**src/rtl/ball_motion_engine.sv**
```systemverilog
// ---------------------------------------------------------------------------
// ball_motion_engine
//
// Moves one ball over a rectangular quidditch field at a programmable tick
// rate. On every motion tick in PLAY it checks for hoop entry, reflects off
// the field walls and off N_PLAYERS circular players, then advances the ball
// by its (possibly updated) velocity. A serve/score state machine holds the
// ball at the serve point before play and freezes it in the hoop after a
// score.
//
// Optional feature macro: SPEEDUP_EN
//   defined   : every applied player reflection adds 1 to |vx| and |vy|,
//               saturating at MAX_SPEED; speed drops back to BASE_SPEED on
//               every serve.
//   undefined : speed stays at BASE_SPEED; MAX_SPEED has no effect.
//
// Ports
//   clk               in   system clock
//   rst_n             in   asynchronous active-low reset
//   game_initiated    in   level, starts play from IDLE
//   game_over         in   level, forces IDLE (beats game_initiated)
//   player_x/player_y in   packed unsigned player centres, 10 bits each,
//                          player i at bits [10i+9:10i]
//   x_position/y_pos  out  signed ball centre
//   ball_state        out  0 IDLE, 1 SERVE, 2 PLAY, 3 SCORED
//   hit_player        out  one-cycle pulse per player that deflected the ball
//   blue_score_pulse  out  one-cycle pulse, ball entered the top (red) goal
//   red_score_pulse   out  one-cycle pulse, ball entered the bottom (blue) goal
// ---------------------------------------------------------------------------
module ball_motion_engine #(
  parameter int POS_W         = 11,
  parameter int VEL_W         = 5,
  parameter int N_PLAYERS     = 4,
  parameter int PLAYER_RADIUS = 28,
  parameter int BALL_RADIUS   = 8,
  parameter int GOAL_RADIUS   = 40,
  parameter int TICK_DIV      = 500000,
  parameter int FIELD_LEFT    = 150,
  parameter int FIELD_RIGHT   = 660,
  parameter int FIELD_TOP     = 36,
  parameter int FIELD_BOTTOM  = 510,
  parameter int SERVE_X       = 400,
  parameter int SERVE_Y       = 275,
  parameter int GOAL_TOP_Y    = 100,
  parameter int GOAL_BOT_Y    = 450,
  parameter int GOAL_XC       = 400,
  parameter int GOAL_DX       = 100,
  parameter int BASE_SPEED    = 2,
  parameter int SERVE_DELAY   = 60,
  parameter int SCORE_HOLD    = 30,
  parameter int MAX_SPEED     = 6
) (
  input  logic                          clk,
  input  logic                          rst_n,
  input  logic                          game_initiated,
  input  logic                          game_over,
  input  logic [N_PLAYERS*10-1:0]       player_x,
  input  logic [N_PLAYERS*10-1:0]       player_y,
  output logic signed [POS_W-1:0]       x_position,
  output logic signed [POS_W-1:0]       y_position,
  output logic [1:0]                    ball_state,
  output logic [N_PLAYERS-1:0]          hit_player,
  output logic                          blue_score_pulse,
  output logic                          red_score_pulse
);

  // Differences carry one extra bit so any signed position minus any 10-bit
  // player/hoop coordinate fits; squares are taken on the magnitude.
  localparam int D_W    = POS_W + 1;
  localparam int SQ_W   = 2 * POS_W + 2;
  localparam int CNT_W  = $clog2(TICK_DIV);
  localparam int PH_MAX = (SERVE_DELAY > SCORE_HOLD) ? SERVE_DELAY : SCORE_HOLD;
  localparam int PH_W   = $clog2(PH_MAX + 1);

`ifdef SPEEDUP_EN
  localparam int SPEED_STEP = 1;
`else
  localparam int SPEED_STEP = 0;
`endif
  // Ceiling never sits below the serve speed, so with a zero step it is inert.
  localparam int SPEED_CEIL = (MAX_SPEED < BASE_SPEED) ? BASE_SPEED : MAX_SPEED;

  localparam logic signed [VEL_W-1:0] V_BASE = VEL_W'(BASE_SPEED);
  localparam logic signed [VEL_W-1:0] V_STEP = VEL_W'(SPEED_STEP);
  localparam logic signed [VEL_W-1:0] V_CEIL = VEL_W'(SPEED_CEIL);

  localparam logic signed [POS_W-1:0] SX   = POS_W'(SERVE_X);
  localparam logic signed [POS_W-1:0] SY   = POS_W'(SERVE_Y);
  localparam logic signed [POS_W-1:0] X_LO = POS_W'(FIELD_LEFT + BALL_RADIUS);
  localparam logic signed [POS_W-1:0] X_HI = POS_W'(FIELD_RIGHT - BALL_RADIUS);
  localparam logic signed [POS_W-1:0] Y_LO = POS_W'(FIELD_TOP + BALL_RADIUS);
  localparam logic signed [POS_W-1:0] Y_HI = POS_W'(FIELD_BOTTOM - BALL_RADIUS);
  localparam logic signed [POS_W-1:0] X_LO_IN = POS_W'(FIELD_LEFT + BALL_RADIUS + 1);
  localparam logic signed [POS_W-1:0] X_HI_IN = POS_W'(FIELD_RIGHT - BALL_RADIUS - 1);
  localparam logic signed [POS_W-1:0] Y_LO_IN = POS_W'(FIELD_TOP + BALL_RADIUS + 1);
  localparam logic signed [POS_W-1:0] Y_HI_IN = POS_W'(FIELD_BOTTOM - BALL_RADIUS - 1);

  localparam logic [SQ_W-1:0] GOAL_R2 =
    SQ_W'((GOAL_RADIUS - BALL_RADIUS) * (GOAL_RADIUS - BALL_RADIUS));
  localparam logic [SQ_W-1:0] CONTACT_R2 =
    SQ_W'((PLAYER_RADIUS + BALL_RADIUS) * (PLAYER_RADIUS + BALL_RADIUS));

  typedef enum logic [1:0] {
    ST_IDLE   = 2'd0,
    ST_SERVE  = 2'd1,
    ST_PLAY   = 2'd2,
    ST_SCORED = 2'd3
  } state_t;

  function automatic logic signed [D_W-1:0] sext_pos(input logic signed [POS_W-1:0] p);
    return {p[POS_W-1], p};
  endfunction

  function automatic logic signed [D_W-1:0] zext_pix(input logic [9:0] p);
    return $signed({{(D_W-10){1'b0}}, p});
  endfunction

  function automatic logic [D_W-1:0] mag_d(input logic signed [D_W-1:0] d);
    return d[D_W-1] ? $unsigned(-d) : $unsigned(d);
  endfunction

  function automatic logic [SQ_W-1:0] sq(input logic signed [D_W-1:0] d);
    logic [SQ_W-1:0] m;
    m = {{(SQ_W-D_W){1'b0}}, mag_d(d)};
    return m * m;
  endfunction

  function automatic logic signed [VEL_W-1:0] vmag(input logic signed [VEL_W-1:0] v);
    return v[VEL_W-1] ? -v : v;
  endfunction

  // Add the speed step to the magnitude, saturate, keep the sign.
  function automatic logic signed [VEL_W-1:0] vbump(input logic signed [VEL_W-1:0] v);
    logic signed [VEL_W-1:0] m;
    m = vmag(v) + V_STEP;
    if (m > V_CEIL) m = V_CEIL;
    return v[VEL_W-1] ? -m : m;
  endfunction

  function automatic logic signed [POS_W-1:0] vext(input logic signed [VEL_W-1:0] v);
    return {{(POS_W-VEL_W){v[VEL_W-1]}}, v};
  endfunction

  state_t                  state_q, state_d;
  logic [CNT_W-1:0]        cnt_q, cnt_d;
  logic [PH_W-1:0]         ph_q, ph_d;
  logic signed [POS_W-1:0] x_q, x_d, y_q, y_d;
  logic signed [VEL_W-1:0] vx_q, vx_d, vy_q, vy_d;
  logic [N_PLAYERS-1:0]    hit_q, hit_d;
  logic                    blue_q, blue_d, red_q, red_d;

  logic tick;
  assign tick = (cnt_q == CNT_W'(TICK_DIV - 1));

  // Hoop detection: hoops 0..2 form the top row, 3..5 the bottom row.
  logic [5:0] in_hoop;
  for (genvar h = 0; h < 6; h++) begin : g_hoop
    localparam logic signed [D_W-1:0] HX = D_W'(GOAL_XC + (h % 3 - 1) * GOAL_DX);
    localparam logic signed [D_W-1:0] HY = D_W'((h < 3) ? GOAL_TOP_Y : GOAL_BOT_Y);
    assign in_hoop[h] = (sq(sext_pos(x_q) - HX) + sq(sext_pos(y_q) - HY)) < GOAL_R2;
  end

  logic goal_top, goal_bot;
  assign goal_top = |in_hoop[2:0];
  assign goal_bot = |in_hoop[5:3];

  // Per-player contact geometry on the current (pre-move) position.
  logic [N_PLAYERS-1:0] contact, x_dom, dx_neg, dy_neg;
  for (genvar i = 0; i < N_PLAYERS; i++) begin : g_player
    logic signed [D_W-1:0] dx, dy;
    assign dx         = sext_pos(x_q) - zext_pix(player_x[10*i +: 10]);
    assign dy         = sext_pos(y_q) - zext_pix(player_y[10*i +: 10]);
    assign contact[i] = (sq(dx) + sq(dy)) < CONTACT_R2;
    assign x_dom[i]   = mag_d(dx) >= mag_d(dy);
    assign dx_neg[i]  = dx[D_W-1];
    assign dy_neg[i]  = dy[D_W-1];
  end

  // Wall reflection: each axis independently, so corners flip both.
  logic signed [POS_W-1:0] wx, wy;
  logic signed [VEL_W-1:0] wvx, wvy;
  always_comb begin
    wx  = x_q;
    wy  = y_q;
    wvx = vx_q;
    wvy = vy_q;
    if (x_q <= X_LO) begin
      wx  = X_LO_IN;
      wvx = vmag(vx_q);
    end else if (x_q >= X_HI) begin
      wx  = X_HI_IN;
      wvx = -vmag(vx_q);
    end
    if (y_q <= Y_LO) begin
      wy  = Y_LO_IN;
      wvy = vmag(vy_q);
    end else if (y_q >= Y_HI) begin
      wy  = Y_HI_IN;
      wvy = -vmag(vy_q);
    end
  end

  // Player reflection: lowest-index contact only. A reflection is applied
  // only when the ball is heading toward the player on the dominant axis,
  // which stops it from oscillating while still overlapping a disc.
  logic                    found, reflect;
  logic [N_PLAYERS-1:0]    hit_vec;
  logic signed [VEL_W-1:0] pvx, pvy;
  always_comb begin
    found   = 1'b0;
    reflect = 1'b0;
    hit_vec = '0;
    pvx     = wvx;
    pvy     = wvy;
    for (int i = 0; i < N_PLAYERS; i++) begin
      if (!found && contact[i]) begin
        found = 1'b1;
        if (x_dom[i]) begin
          reflect = dx_neg[i] ? (!wvx[VEL_W-1] && (wvx != '0)) : wvx[VEL_W-1];
        end else begin
          reflect = dy_neg[i] ? (!wvy[VEL_W-1] && (wvy != '0)) : wvy[VEL_W-1];
        end
        if (reflect) begin
          hit_vec[i] = 1'b1;
          if (x_dom[i]) pvx = -wvx;
          else          pvy = -wvy;
          pvx = vbump(pvx);
          pvy = vbump(pvy);
        end
      end
    end
  end

  always_comb begin
    cnt_d   = tick ? '0 : cnt_q + 1'b1;
    state_d = state_q;
    ph_d    = ph_q;
    x_d     = x_q;
    y_d     = y_q;
    vx_d    = vx_q;
    vy_d    = vy_q;
    hit_d   = '0;
    blue_d  = 1'b0;
    red_d   = 1'b0;
    if (game_over) begin
      state_d = ST_IDLE;
      x_d     = SX;
      y_d     = SY;
      vx_d    = V_BASE;
      vy_d    = V_BASE;
    end else begin
      case (state_q)
        ST_IDLE: begin
          if (game_initiated) begin
            state_d = ST_SERVE;
            ph_d    = '0;
          end
        end
        ST_SERVE: begin
          x_d = SX;
          y_d = SY;
          if (tick) begin
            if (ph_q == PH_W'(SERVE_DELAY - 1)) begin
              state_d = ST_PLAY;
              ph_d    = '0;
            end else begin
              ph_d = ph_q + 1'b1;
            end
          end
        end
        ST_PLAY: begin
          if (tick) begin
            if (goal_top || goal_bot) begin
              // Ball freezes in the hoop; the serve velocity is fixed now.
              blue_d  = goal_top;
              red_d   = !goal_top;
              state_d = ST_SCORED;
              ph_d    = '0;
              vx_d    = vx_q[VEL_W-1] ? -V_BASE : V_BASE;
              vy_d    = goal_top ? V_BASE : -V_BASE;
            end else begin
              x_d   = wx + vext(pvx);
              y_d   = wy + vext(pvy);
              vx_d  = pvx;
              vy_d  = pvy;
              hit_d = hit_vec;
            end
          end
        end
        ST_SCORED: begin
          if (tick) begin
            if (ph_q == PH_W'(SCORE_HOLD - 1)) begin
              state_d = ST_SERVE;
              ph_d    = '0;
              x_d     = SX;
              y_d     = SY;
            end else begin
              ph_d = ph_q + 1'b1;
            end
          end
        end
        default: state_d = ST_IDLE;
      endcase
    end
  end

  always_ff @(posedge clk or negedge rst_n) begin
    if (!rst_n) begin
      state_q <= ST_IDLE;
      cnt_q   <= '0;
      ph_q    <= '0;
      x_q     <= SX;
      y_q     <= SY;
      vx_q    <= V_BASE;
      vy_q    <= V_BASE;
      hit_q   <= '0;
      blue_q  <= 1'b0;
      red_q   <= 1'b0;
    end else begin
      state_q <= state_d;
      cnt_q   <= cnt_d;
      ph_q    <= ph_d;
      x_q     <= x_d;
      y_q     <= y_d;
      vx_q    <= vx_d;
      vy_q    <= vy_d;
      hit_q   <= hit_d;
      blue_q  <= blue_d;
      red_q   <= red_d;
    end
  end

  assign x_position       = x_q;
  assign y_position       = y_q;
  assign ball_state       = state_q;
  assign hit_player       = hit_q;
  assign blue_score_pulse = blue_q;
  assign red_score_pulse  = red_q;

endmodule

```
**config.mk**
```make
export PLATFORM = ihp-sg13g2
export DESIGN_NAME = ball_motion_engine
export DESIGN_NICKNAME = d
export VERILOG_FILES = /design/src/rtl/ball_motion_engine.sv
export SDC_FILE = /design/constraint.sdc
export NUM_CORES = 2
export LEC_CHECK = 0
export ABC_AREA = 1
export BUFFER_PORTS_ARGS = -buffer_cell sg13g2_buf_2
export CAP_MARGIN = 20
export CORE_UTILIZATION = 30
export DETAILED_ROUTE_END_ITERATION = 12
export GPL_TIMING_DRIVEN = 0
export PLACE_DENSITY = 0.46
export SETUP_SLACK_MARGIN = 0.1
export SKIP_LAST_GASP = 1
export SLEW_MARGIN = 15
export SYNTH_ARGS = -nofsm -noshare
export SYNTH_HDL_FRONTEND = slang
export SYNTH_SLANG_ARGS = --single-unit
```
**constraint.sdc**
```tcl
create_clock -name clk -period 9.3 [get_ports clk]
set_input_delay 2.325 -clock clk [delete_from_list [all_inputs] [get_ports clk]]
set_output_delay 2.325 -clock clk [all_outputs]
set_load 0.03 [all_outputs]
```
==> results by group <==
Outcome
  – Status: finished with violations
  – Failing checks: max-fanout violations

Drt
  – # DRC: 0
  – Vias: 52600
  – Routed WL: 226 mm
  – DRT iter0 DRCs: 2368
  – First-pass DRT Iterations: 5
  – Average wire per cell in the routed design: 24.0 um
  – Via density: 5.59
  – Final ANT Viol Nets: 0

Layout
  – Layout area overhead: 6.13%
  – Final non-filler cell total: 9406
  – Nets: 9491
  – Fraction of layout cells with a size suffix above 1: 10.7%
  – N_diodes: 0

Placement
  – Detailed Place HPWL: 196 mm
  – RD Place Congestion: 0.463
  – Placed cells: 9158
  – Port bufs: 110

Synthesis
  – Post-Syn Instances: 8924
  – Post-synthesis compound-gate area fraction: 13.8%
  – Yosys reg bits: 63
  – Main combinational cell family by area after synthesis: simple AND/OR/NAND/NOR gates
  – Xor and xnor fraction of the mapped netlist area: 24.8%
  – Fraction of the mapped netlist area in simple logic gates: 43.3%
  – Prevailing post-synth register cell: dfrbpq_1
  – Ys Warns: 1
  – Area contributors post-synth: xnor2_1 (16%), nand2_1 (14%), nor2_1 (10%), xor2_1 (8.4%), inv_1 (6.9%)
  – Area of the mapped netlist: 85600 sq um
  – Yosys top cell by area: xnor2_1
  – Register area share after synthesis: 3.61%
  – Average cell area after synthesis: 9.59 sq um
  – Synth top area share: 16.3%
  – Mux cell area share after synthesis: 0.0848%
  – Synth cell types: 41

Die
  – Die Wd: 569 um
  – I/O pin total: 114
  – Initial Util: 30.3%
  – Core Footprint: 282000 sq um
  – # rows: 140
  – Die ar.: 324000 sq um
  – Die height: 569 um
  – Tap Cells: 0

Critical path
  – Worst Path Arrival: 9220 ps
  – CP delay by family, top: simple AND/OR/NAND/NOR gates
  – CP max stage cell: xnor2_1
  – Worst r2r src: y_position[9]
  – CP bufs+invs: 19
  – Most used cell, CP: nand3_1
  – Crit Path Category: in2reg
  – R2R Setup Slk: 1020 ps
  – WP data required: 9400 ps
  – RR Endpoint: x_position[2]
  – CP peak stage delay: 210 ps
  – Startpoint Class: primary input
  – Crit end category: flop
  – Crit-path max FO: 8
  – Worst reg2reg path depth: 52

Clocking
  – TritonCTS clock tree: built
  – # clock sinks: 63
  – Clk Latency, worst-skew pair: 230 ps
  – Cts hold-fix bufs: 0
  – # H-tree levels: 4
  – Clk slew on worst S/H paths: 20 ps
  – Root Buffer: buf_16
  – CTS Buf Count: 17
  – Clock Tree Buf Depth: 2

STA
  – Clock skew: 9.55 ps
  – Max Slew Vio Count: 0
  – Tmin final: 9120 ps
  – Rel. slew slack: 77.9%
  – Period utilization: 98.1%
  – Fmax: 0.110 GHz
  – Worst-margin pin slew: 554 ps
  – RSZ-0062 raised after global routing: true
  – Max-fanout violation count: 1
  – Final hold violations: 0
  – Final setup viols: 0

Global routing
  – Antenna violations before repair: 3
  – Global-route wire length before repair: 337 mm
  – Global route total overflow: 0
  – Pin count of the biggest net entering global routing: 17
  – Vias in the first global route: 51000
  – Gr usage total: 8.65%

Worst hold path
  – Worst min path class: reg2reg
  – Hold Crit Depth: 1
  – Min-delay src: cnt_q[0]
  – WHS Endpoint: cnt_q[0]

Run
  – Max-cap violations: 0
## per-layer routing
| layer | wire length, um | track usage (%) |
|---|---|---|
| Metal2 | 119000 | 20.7 |
| Metal5 | 129 | 0 |
| Metal3 | 98900 | 14.2 |
| Metal4 | 7740 | 0.279 |
## per-stage QoR
stage	cell area, sq um	setup TNS [ps]	hold WS, ps	utilization [%]	worst slack (ps)
finish	90800	0	266	32.2	179
global route	90800	-4120	283	32.2	-431
global placement	86600	-1360	257	30.6	-219
CTS	89200	0	268	31.6	101
floorplan	85600	0	246	-	1150
detailed placement	87500	-12870	261	31.0	-884
## cell usage after synthesis, types with 2 or more instances
| cell type | number |
|---|---|
| a21o_1 | 87 |
| a21oi_1 | 587 |
| a21oi_2 | 32 |
| a221oi_1 | 27 |
| a22oi_1 | 87 |
| and2_1 | 103 |
| and3_1 | 6 |
| buf_1 | 150 |
| buf_16 | 11 |
| buf_2 | 106 |
| buf_4 | 81 |
| buf_8 | 74 |
| dfrbpq_1 | 63 |
| inv_1 | 1091 |
| inv_2 | 89 |
| inv_4 | 24 |
| inv_8 | 3 |
| mux2_1 | 4 |
| nand2_1 | 1630 |
| nand2_2 | 194 |
| nand2b_1 | 338 |
| nand2b_2 | 12 |
| nand3_1 | 502 |
| nand3b_1 | 42 |
| nand4_1 | 39 |
| nor2_1 | 1199 |
| nor2_2 | 67 |
| nor2b_1 | 296 |
| nor2b_2 | 3 |
| nor3_1 | 72 |
| nor3_2 | 2 |
| nor4_1 | 15 |
| o21ai_1 | 390 |
| or2_1 | 32 |
| xnor2_1 | 963 |
| xor2_1 | 498 |
## worst reg2reg max path, delay by kind of cell, from the launching register on
| family | cells | stage delay (ps) |
|---|---|---|
| xor+xnor | 11 | 1850 |
| compound gates | 8 | 1110 |
| simple gates | 18 | 2100 |
| buf+inv | 15 | 2820 |
| flops | 1 | 260 |
## worst max path at each step
stage                 start             to  slack (ps)  cells after the start
2_1_floorplan   player_y[1]  y_position[7]        1150                     70
3_3_place_gp    player_y[1]  y_position[8]        -220                     73
3_5_place_dp   player_y[11]  x_position[8]        -880                     72
4_1_cts         player_y[1]  y_position[8]         100                     75
5_1_grt        player_y[11]  y_position[8]        -430                     75
6_report       player_y[11]  y_position[8]         180                     78
## final cells by class
class	instances	area, sq um
fillers	20100	192000
multi-input cells	7231	70600
inverters	1207	6920
plain buffers	422	5500
repair buffers	463	3960
flip-flops and latches	63	3090
clock buffers	17	771
tie cells	2	14.5
clock inverters	1	5.44
## flip-flops by register name, indices dropped and copies added (netlist names)
name / cells
ball_state: 2
blue_score_pulse: 1
cnt_q: 19
hit_player: 4
ph_q: 6
red_score_pulse: 1
vx_q: 5
vy_q: 5
x_position: 10
y_position: 10
## kinds of logic (layout without fill, tap and decap cells)
| logic type | count (synthesis) | count (layout) |
|---|---|---|
| multiplexers | 4 | 4 |
| XOR/XNOR | 1461 | 1461 |
| other | 1 | 2 |
| buffers and inverters | 1629 | 2110 |
| AO/OA/AOI/OAI | 1210 | 1210 |
| flip-flops | 63 | 63 |
| AND/OR/NAND/NOR | 4556 | 4556 |
## cells in the final DEF (no fill, tap or decap), drive strengths merged
| cell | count |
|---|---|
| nand2b | 350 |
| nand4 | 39 |
| or2 | 33 |
| a21o | 87 |
| dfrbpq | 63 |
| and2 | 103 |
| tielo | 2 |
| nor2 | 1266 |
| nand3 | 502 |
| a21oi | 619 |
| nand2 | 1824 |
| buf | 902 |
| nor2b | 299 |
| and4 | 1 |
| nor3 | 74 |
| mux2 | 4 |
| a22oi | 87 |
| or3 | 1 |
| xor2 | 498 |
| nor4 | 15 |
| and3 | 6 |
| o21ai | 390 |
| nand3b | 42 |
| a221oi | 27 |
| inv | 1208 |
| or4 | 1 |
| xnor2 | 963 |
## what timing repair did
action	4_1_cts	5_1_grt
pin swaps	71	156
endpoints found under the setup margin	22	25
resized for setup	70	138
setup buffers	91	139
Power is left out: the tool's default activity adds up to more than one toggle a clock period on the data nets, which glitch-free logic cannot reach.
